## src/rtl/pipeline_ctrl.sv

```systemverilog
// pipeline_ctrl
//   Central hazard/stall controller for a five-stage pipeline. Decides each
//   cycle whether the pipeline advances one stage. When it advances, it also
//   decides which stage registers take a bubble. It owns the data-memory
//   handshake and the halt state, and counts stall cycles.
//
// Ports
//   CLK, RST        clock (rising edge) and synchronous active-high reset
//   ihit, dhit      instruction fetch / data access completed this cycle
//   mem_dREN/WEN    load / store sitting in the MEM stage
//   load_use        ID instruction needs the result of the load in EX
//   branch_taken    branch/jump resolved taken in MEM
//   halt_in         halt instruction in MEM
//   *_en            stage register enables (pc, IF/ID, ID/EX, EX/MEM, MEM/WB)
//   *_flush         stage register flushes (bubble insert)
//   dmem_req        data memory request valid
//   halt_out        processor halted
//   stall_cnt       saturating count of non-advancing cycles
module pipeline_ctrl (
    input  logic        CLK,
    input  logic        RST,
    input  logic        ihit,
    input  logic        dhit,
    input  logic        mem_dREN,
    input  logic        mem_dWEN,
    input  logic        load_use,
    input  logic        branch_taken,
    input  logic        halt_in,
    output logic        pc_en,
    output logic        ifid_en,
    output logic        idex_en,
    output logic        exmem_en,
    output logic        memwb_en,
    output logic        ifid_flush,
    output logic        idex_flush,
    output logic        exmem_flush,
    output logic        dmem_req,
    output logic        halt_out,
    output logic [15:0] stall_cnt
);

    typedef enum logic [1:0] {
        RUN   = 2'd0,
        DWAIT = 2'd1,   // waiting for the data access to complete
        DDONE = 2'd2,   // data access done, still waiting on the fetch
        HALT  = 2'd3
    } state_t;

    state_t      stateReg;
    state_t      stateNext;
    logic        advance;
    logic        memOp;
    logic [15:0] stallCntReg;

    assign memOp = mem_dREN | mem_dWEN;

    // State and stall counter register.
    always_ff @(posedge CLK) begin
        if (RST) begin
            stateReg    <= RUN;
            stallCntReg <= 16'h0000;
        end else begin
            stateReg <= stateNext;
            // HALT freezes the counter. Otherwise every non-advancing cycle
            // counts, and the count sticks at all-ones.
            if (stateReg != HALT && !advance && stallCntReg != 16'hFFFF)
                stallCntReg <= stallCntReg + 16'd1;
        end
    end

    // Next-state and advance decision.
    always_comb begin
        stateNext = stateReg;
        advance   = 1'b0;
        unique case (stateReg)
            RUN: begin
                if (halt_in) begin
                    stateNext = HALT;
                end else if (!memOp) begin
                    advance = ihit;
                end else if (dhit && ihit) begin
                    advance = 1'b1;
                end else if (dhit) begin
                    stateNext = DDONE;
                end else begin
                    stateNext = DWAIT;
                end
            end
            DWAIT: begin
                if (dhit && ihit) begin
                    advance   = 1'b1;
                    stateNext = RUN;
                end else if (dhit) begin
                    stateNext = DDONE;
                end
            end
            DDONE: begin
                // The data result is already captured, so dhit no longer matters.
                if (ihit) begin
                    advance   = 1'b1;
                    stateNext = RUN;
                end
            end
            HALT: begin
                stateNext = HALT;
            end
            default: begin
                stateNext = RUN;
            end
        endcase
    end

    // Outputs: purely combinational from state and inputs, all held low in reset.
    always_comb begin
        pc_en       = 1'b0;
        ifid_en     = 1'b0;
        idex_en     = 1'b0;
        exmem_en    = 1'b0;
        memwb_en    = 1'b0;
        ifid_flush  = 1'b0;
        idex_flush  = 1'b0;
        exmem_flush = 1'b0;
        dmem_req    = 1'b0;
        halt_out    = 1'b0;
        if (!RST) begin
            if (advance) begin
                idex_en  = 1'b1;
                exmem_en = 1'b1;
                memwb_en = 1'b1;
                if (branch_taken) begin
                    // A taken branch squashes the wrong-path instructions,
                    // so any load-use stall is moot.
                    pc_en       = 1'b1;
                    ifid_en     = 1'b1;
                    ifid_flush  = 1'b1;
                    idex_flush  = 1'b1;
                    exmem_flush = 1'b1;
                end else if (load_use) begin
                    // Hold PC and IF/ID and push a bubble into EX.
                    idex_flush = 1'b1;
                end else begin
                    pc_en   = 1'b1;
                    ifid_en = 1'b1;
                end
            end
            dmem_req = ((stateReg == RUN) && memOp && !halt_in) ||
                       (stateReg == DWAIT);
            halt_out = (stateReg == HALT);
        end
    end

    assign stall_cnt = stallCntReg;

endmodule

```

## config.mk

```make
export PLATFORM = asap7
export DESIGN_NAME = pipeline_ctrl
export DESIGN_NICKNAME = d
export VERILOG_FILES = /design/src/rtl/pipeline_ctrl.sv
export SDC_FILE = /design/constraint.sdc
export NUM_CORES = 1
export LEC_CHECK = 0
export CAP_MARGIN = 40
export CORE_ASPECT_RATIO = 0.8
export CORE_UTILIZATION = 66
export CORNER = TC
export CTS_CLUSTER_DIAMETER = 8
export DETAILED_ROUTE_END_ITERATION = 8
export DONT_BUFFER_PORTS = 1
export GPL_TIMING_DRIVEN = 1
export PLACE_DENSITY = 0.92
export SLEW_MARGIN = 20
export SYNTH_ARGS = -nofsm -noshare
export SYNTH_HDL_FRONTEND = slang
export SYNTH_SLANG_ARGS = --single-unit
```

## constraint.sdc

```tcl
# times in ps, capacitances in fF
create_clock -name CLK -period 755 [get_ports CLK]
set_clock_uncertainty 20 [all_clocks]
set_input_delay 37.75 -clock CLK [delete_from_list [all_inputs] [get_ports CLK]]
set_output_delay 37.75 -clock CLK [all_outputs]
set_load 2 [all_outputs]
```

==> results of run 1 <==
==> power groups by stage <==
stage | clock network, mW | logic [mW] | registers (mW)
after floorplan | 0 | 0.0100 | 0.0313
after global placement | 0 | 0.00883 | 0.0318
after detailed placement | 0 | 0.00896 | 0.0319
after CTS | 0.0156 | 0.00991 | 0.0306
after global routing | 0.0163 | 0.0103 | 0.0307
final | 0.0157 | 0.00993 | 0.0306
==> cells by family after synthesis <==
logic type             Yosys count  synth area share [%]
flip-flops                      18                  30.2
AND/OR/NAND/NOR                 58                  31.6
buffers and inverters           38                  12.1
AO/OA/AOI/OAI                   32                  26.1
==> through the flow <==
step | std cells | worst slack (ps) | hold slack [ps] | power (mW) | util [%]
2_1_floorplan | 146 | 456 | 34.6 | 0.0413 | -
3_3_place_gp | 166 | 447 | 14.0 | 0.0407 | 70.8
3_5_place_dp | 166 | 442 | 14.8 | 0.0408 | 70.8
4_1_cts | 177 | 422 | 0.0228 | 0.0561 | 74.3
5_1_grt | 177 | 414 | 1.69 | 0.0573 | 74.3
6_report | 177 | 419 | -0.523 | 0.0563 | 74.3
==> worst max-delay path by stage <==
stage / from / slack [ps] / endpoint / cells after the start
2_1_floorplan: stall_cnt[4] / 456 / stall_cnt[4] / 7
3_3_place_gp: stall_cnt[4] / 447 / stall_cnt[4] / 5
3_5_place_dp: stall_cnt[4] / 442 / stall_cnt[6] / 5
4_1_cts: stateReg[0] / 422 / pc_en / 4
5_1_grt: stateReg[0] / 414 / ifid_flush / 4
6_report: stateReg[0] / 419 / ifid_en / 4
==> cell usage in the layout (no fill, tap or decap), types with 3 or more instances in the layout <==
master / instances
AO21x1: 8
AND3x1: 14
OR4x1: 6
OR5x1: 4
AOI21x1: 4
NOR2x1: 8
AND2x2: 3
DFFHQNx1: 18
AO31x2: 7
OR2x2: 5
BUFx2: 10
INVx1: 26
NAND2x1: 4
OA21x2: 4
OR3x1: 9
==> per-layer routing <==
metal  up-vias  GRT usage (%)  wire [um]
M1         500              -          -
M2         684           17.1        113
M3         102           16.3        159
M4          27           3.87         43
M5           0           2.32         18
M6           0              0          0
M7           -              0          0
==> cell type report <==
class / count / area (um^2) / share of cell area [%]
clock buffer: 4 / 0.335 / 1.84
inverter: 26 / 1.14 / 6.25
multi-input combinational: 90 / 10.0 / 55.1
sequential: 18 / 5.25 / 28.8
tap: 32 / 0.933 / 5.13
timing repair buffer: 7 / 0.510 / 2.80
==> worst max-delay path, stage by stage (launching register included) <==
cell      delay [ps]
DFFHQNx1          87
NAND2x1           41
OA21x2            28
OA21x2            36
OA21x2            37
==> flip-flops by register name, indices dropped and copies added (netlist names) <==
signal,flops
stateReg,2
stall_cnt,16
==> what timing repair did <==
action | 4_1_cts | 5_1_grt
setup buffers | 0 | 0
hold buffers | 7 | 0
endpoints found under the hold margin | 8 | 0
resized for setup | 0 | 0
setup endpoints to repair | 0 | 0
==> metrics.cfg, run 1 <==
[timing]
hold_ws_ps=-0.523
worst_pin_slew_ps=93.5
fin_crit_ps=336
rsz0062_at_grt=no
relSlewSlack_pct=70.8
drv_slew=0
finalSetupTns_ps=0
setup_violations=0
finalCritPeriodShare_pct=44.5
hold_viol_final=1
fmax_ghz=2.98

[setup_path]
r2r_slack_ps=438
cp-start-kind=flip-flop
path_max_fanout=10
rr_worst_depth=5
arrival_ps=278
cp.required_ps=697
r2r_end=stall_cnt[6]
cp-end-kind=primary output
r2r-start=stall_cnt[4]
worstSetupPathType=flip-flop to primary output

[run_status]
violations=hold timing
status=finished, violations left

[global_routing]
grt_overflow_total=0
grt_pass1_vias=1219
grt_pass1_wl_um=534
grt_max_degree=15
grt.total_usage_pct=8.12

[synth]
synth.top_cells.by_area=DFFHQNx1 (30%), AO31x2 (9.4%), AND3x1 (7.0%), INVx1 (6.5%), OR3x1 (4.5%)
yosysTopAreaCell=DFFHQNx1
yosysSeqAreaShare_pct=30.2
synth_cell_type_count=27
syn_area_per_cell_um2=0.119
ys.flop_type=DFFHQNx1
ys_async_sr_fraction_pct=0
synth.top_cell.area_share_pct=30.2
ys_top_cells_by_count=INVx1 (26), DFFHQNx1 (18), AND3x1 (14), BUFx2 (10), OR3x1 (9)
yosys_register_bits=18
synth_most_common_cell=INVx1
synthesis.area_um2=17.4
syn_nets=155
synth_cells=146
yosys_warnings=1

[floorplan]
core_region_area_um2=24.5
fp.dieH_um=6.59
pin_count=35
start_util_pct=71.0
row_count=16
die-area_um2=51.0
die_w_um=7.74

[routing]
vias_per_cell=7.42
drtPass1Iterations=2
ant_nets=0
drt_iter0_drc=23
vias=1313
drc=0
wl_per_cell_um=1.89
wl_um=335

[clocking]
clk_path_buf_depth=2
clkLatencyLatePin_ps=46
path_clk_slew_ps=33
cts_buffers=3
cts_root_buf=BUFx2
htree_num_levels=1
cts.sinks=18
cts_tree=done

[min_path]
worstHoldStart=ihit
hold_end=stateReg[0]
hold_class=input port to flip-flop
min_path_cells=3

[placement]
placed_cell_area_um2=17.4
portBuffers=0
gp_congestion=0.474
dp_hpwl_um=253

[power_and_ir_drop]
sequentialPowerShare_pct=54.4
p_sw_share_pct=29.4
vdd_drop_max_mv=1.53
combPwrFrac_pct=17.6
leakagePower_nw=14.4
power_density_nw_per_um2=3090
switching_power_mw=0.0166
p_int_mw=0.0397
clockPowerShare_pct=27.9

[layout]
drive_gt1_share_pct=24.1
fill_cells=128
fin_nets=155
num_antenna_cells=0
fin_area_um2=18.2
synthToLayoutAreaGrowth_pct=4.70

[job]
drv_cap=0

Note: power is estimated with default switching activity, not from simulation.
==> run 2, diff against run 1 <==
--- a/config.mk
+++ b/config.mk
@@ -7,13 +7,13 @@
 export LEC_CHECK = 0
 export CAP_MARGIN = 40
 export CORE_ASPECT_RATIO = 0.8
-export CORE_UTILIZATION = 66
+export CORE_UTILIZATION = 62
 export CORNER = TC
 export CTS_CLUSTER_DIAMETER = 8
 export DETAILED_ROUTE_END_ITERATION = 8
 export DONT_BUFFER_PORTS = 1
 export GPL_TIMING_DRIVEN = 1
-export PLACE_DENSITY = 0.92
+export PLACE_DENSITY = 0.87
 export SLEW_MARGIN = 20
 export SYNTH_ARGS = -nofsm -noshare
 export SYNTH_HDL_FRONTEND = slang
==> constraint.sdc (replaced) <==
# times in ps, capacitances in fF
create_clock -name CLK -period 320 [get_ports CLK]
set_clock_uncertainty 20 [all_clocks]
set_input_delay 16 -clock CLK [delete_from_list [all_inputs] [get_ports CLK]]
set_output_delay 16 -clock CLK [all_outputs]
set_load 2 [all_outputs]
==> run 2 against run 1 <==
Against the previous run:
- the flow now finishes without violations
- clock power increased by 89%
- utilization decreased by 4.2 points
- cell count increased by 6.2%
- final area increased by 4.0%
- critical path type unchanged
- largest power group unchanged
==> metrics.cfg, run 2 (synthesis results as in run 1) <==
[setup_path]
cp.required_ps=284
cp-start-kind=flip-flop
rr_worst_depth=5
worstSetupPathType=flip-flop to primary output
arrival_ps=269
cp-end-kind=primary output
path_max_fanout=10

[timing]
worst_pin_slew_ps=81.1
finalCritPeriodShare_pct=95.4
setup_violations=0
relSlewSlack_pct=74.6
finalSetupTns_ps=0
rsz0062_at_grt=no
fmax_ghz=3.27
hold_viol_final=0
fin_crit_ps=305
drv_slew=0
finalWorstSetupSlack_ps=14.6

[routing]
drc=0
wl_um=333
drtPass1Iterations=2
wl_per_cell_um=1.77
drt_iter0_drc=17
vias_per_cell=7.04
vias=1324
ant_nets=0

[floorplan]
die_w_um=7.92
fp.dieH_um=6.74
core_region_area_um2=27.0
row_count=17
start_util_pct=64.3
die-area_um2=53.3
pin_count=35

[clocking]
cts_tree=done
htree_num_levels=1
cts.sinks=18
clkLatencyLatePin_ps=45
cts_buffers=3
clk_path_buf_depth=2
cts_root_buf=BUFx2
cts_setup_buffers=0
path_clk_slew_ps=29

[min_path]
min_path_cells=5
hold_class=input port to flip-flop

[placement]
place_inst=171
pre_cts_ws_ps=21.5
dp_hpwl_um=233
gp_congestion=0.492
portBuffers=0

[global_routing]
grt_pass1_vias=1225
grt_max_degree=14
grt_overflow_total=0
grt.total_usage_pct=8.18
grt_pass1_wl_um=548

[layout]
final_cells=188
fin_nets=165
drive_gt1_share_pct=29.2
layout_commonest_cell=INVx1
synthToLayoutAreaGrowth_pct=8.89
num_antenna_cells=0
final_cell_mix=INVx1 (26), BUFx2 (17), DFFHQNx1 (17)
largest_register_ffs=16

[power_and_ir_drop]
p_total_mw=0.129
power_density_nw_per_um2=6810
leakagePower_nw=15.3
vdd_drop_max_mv=4.49

[run_status]
status=finished clean

[job]
drv_cap=0

run 2: power by group:
part / total (mW) / leakage (nW) / internal [mW] / switching (mW)
combinational: 0.0271 / 11.1 / 0.0116 / 0.0155
sequential: 0.0720 / 4.02 / 0.0691 / 0.00293
clock: 0.0297 / 0.205 / 0.00981 / 0.0199
total: 0.129 / 15.3 / 0.0905 / 0.0383
run 2: repair_timing:
| item | 4_1_cts | 5_1_grt |
|---|---|---|
| endpoints found under the setup margin | 0 | 5 |
| resized for setup | 0 | 1 |
| hold buffers | 14 | 0 |
| endpoints found under the hold margin | 17 | 0 |
run 2: cell type report:
cell class,instances,area [um^2]
clock buffers,3,0.219
fillers,139,8.09
inverters,26,1.14
multi-input cells,90,10.0
flip-flops and latches,18,5.26
well taps,34,0.991
repair buffers,17,1.28
run 2: path summary, 6_finish.rpt:
path                                      to         start  slack [ps]
worst max-delay path                 ifid_en   stateReg[0]          15
worst min-delay path             stateReg[0]          ihit          10
worst max register to register  stall_cnt[6]  stall_cnt[4]          18
worst min register to register  stall_cnt[2]  stall_cnt[2]          39
run 2: routing by layer:
layer	wire length (um)	global-route usage, %	up-vias	part of all wire, %
M7	0	0	-	0
M6	0	0	0	0
M2	120	17.5	685	36
M1	-	-	519	-
M3	156	16.2	94	47
M5	17	2.05	0	5.1
M4	39	4.15	26	12
run 2: metrics by stage:
step | hold slack (ps) | area [um^2] | utilization (%)
after floorplan | 18.1 | 17.4 | -
after global placement | -7.42 | 17.7 | 65.4
after detailed placement | -7.70 | 17.7 | 65.4
after CTS | 12.7 | 18.9 | 70.0
after global routing | 10.4 | 18.9 | 70.0
final | 10.5 | 18.9 | 70.0
run 2: critical path: stages, from the launching register on:
cell,delay (ps)
DFFHQNx2,85
NAND2x1,38
OA21x2,28
OA21x2,36
OA21x2,36
==> run 3, diff against run 2 <==
--- a/config.mk
+++ b/config.mk
@@ -7,6 +7,7 @@
 export LEC_CHECK = 0
 export CAP_MARGIN = 40
 export CORE_ASPECT_RATIO = 0.8
+export CORE_MARGIN = 2.5
 export CORE_UTILIZATION = 62
 export CORNER = TC
 export CTS_CLUSTER_DIAMETER = 8
==> run 3 against run 2 <==
Against the previous run:
- count of clock-buffer cells in the layout grew 1
- die area grew 99%
- wire length grew 20%
- worst setup slack gained 7.3 ps
- via count grew 5.1%
- global-route usage shrank 3.7 points
- hold slack gained 1.8 ps
- critical endpoint is now exmem_flush
==> metrics.cfg, run 3 (synthesis results as in run 1) <==
[run_status]
status=finished clean

[setup_path]
cp.required_ps=284
r2r_slack_ps=22
path_max_fanout=7
arrival_ps=262
r2r_end=stall_cnt[15]
worstSetupPathType=flip-flop to primary output
r2r-start=stateReg[0]
cp-start-kind=flip-flop
rr_worst_depth=6
cp-end-kind=primary output

[timing]
hold_viol_final=0
fmax_ghz=3.35
relSlewSlack_pct=68.7
drv_slew=0
fin_crit_ps=298
setup_violations=0
rsz0062_at_grt=no
finalSetupTns_ps=0
finalCritPeriodShare_pct=93.2
worst_pin_slew_ps=100

[min_path]
worstHoldStart=ihit
min_path_cells=5
hold_end=stateReg[0]
hold_class=input port to flip-flop

[routing]
wl_per_cell_um=2.12
wl_um=400
drt_iter0_drc=12
drc=0
ant_nets=0
drtPass1Iterations=2
vias=1391
vias_per_cell=7.36

[layout]
num_antenna_cells=0
drive_gt1_share_pct=29.9
final_cell_mix=INVx1 (26), DFFHQNx1 (18), BUFx2 (17)
synthToLayoutAreaGrowth_pct=10.2
fin_nets=167
final_util_pct=76.0
largest_register_ffs=16
fill_cells=138
layout_commonest_cell=INVx1

[floorplan]
fp.dieH_um=9.74
start_util_pct=69.0
pin_count=35
core_region_area_um2=25.2
row_count=16
die_w_um=10.9
die-area_um2=106

[placement]
portBuffers=0
dp_hpwl_um=302
gp_congestion=0.474

[clocking]
cts_tree=done
cts_root_buf=BUFx2
htree_num_levels=1
clk_path_buf_depth=2
clkLatencyLatePin_ps=46
path_clk_slew_ps=31
cts_buffers=3
cts.sinks=18

[power_and_ir_drop]
vdd_drop_max_mv=3.22
power_density_nw_per_um2=7130
leakagePower_nw=15.8

[global_routing]
grt_pass1_wl_um=620
grt_max_degree=15
grt_overflow_total=0
grt_pass1_vias=1247
grt.total_usage_pct=4.45

[job]
drv_cap=0

-- run 3: what timing repair did --
item / 4_1_cts / 5_1_grt
resized for setup: 0 / 0
endpoints found under the hold margin: 17 / 1
setup buffers: 0 / 0
hold buffers: 13 / 1
-- run 3: how the worst max path moves through the flow --
stage                            start            to  slack, ps  cells after the start
after detailed placement  stall_cnt[0]  stall_cnt[4]         36                      5
after global routing       stateReg[0]   exmem_flush         14                      4
final                      stateReg[0]   exmem_flush         22                      4
after CTS                  stateReg[0]         pc_en         22                      4
after global placement    stall_cnt[0]  stall_cnt[6]         39                      5
after floorplan           stall_cnt[4]  stall_cnt[4]         21                      7
-- run 3: layout make-up --
| cell class | count | area (um^2) | share of cell area, % |
|---|---|---|---|
| inverter | 26 | 1.14 | 5.94 |
| timing repair buffer | 19 | 1.46 | 7.62 |
| clock buffer | 4 | 0.335 | 1.75 |
| tap | 32 | 0.933 | 4.87 |
| multi-input combinational | 90 | 10.0 | 52.4 |
| sequential | 18 | 5.25 | 27.4 |
-- run 3: routing by layer --
metal / up-vias / part of all wire, % / wire length, um / track usage, %
M1: 524 / - / - / -
M6: 0 / 0 / 0 / 0
M4: 28 / 14 / 57 / 3.19
M2: 728 / 31 / 124 / 7.73
M7: - / 0 / 0 / 0
M5: 0 / 7.5 / 30 / 1.93
M3: 111 / 47 / 186 / 8.91
-- run 3: stage by stage --
step / hold WS [ps] / setup WS [ps] / power, mW / instances / instance area (um^2)
floorplan: 18.1 / 21.0 / 0.0974 / 146 / 17.4
global placement: -7.53 / 38.9 / 0.0975 / 171 / 17.8
finish: 12.3 / 21.9 / 0.137 / 189 / 19.1
CTS: 0.950 / 22.4 / 0.136 / 188 / 19.1
global route: 10.5 / 14.5 / 0.140 / 189 / 19.1
detailed placement: -7.07 / 35.9 / 0.0982 / 171 / 17.8
-- run 3: power breakdown --
part	internal [mW]	switching, mW	leakage, nW
Combinational	0.0121	0.0166	11.5
Sequential	0.0690	0.00234	3.97
Clock	0.0154	0.0212	0.341
-- run 3: worst max-delay path, stage by stage (launching register included) --
cell      delay [ps]
DFFHQNx1          77
NAND2x1           37
OA21x2            28
OA21x2            36
AND2x2            37
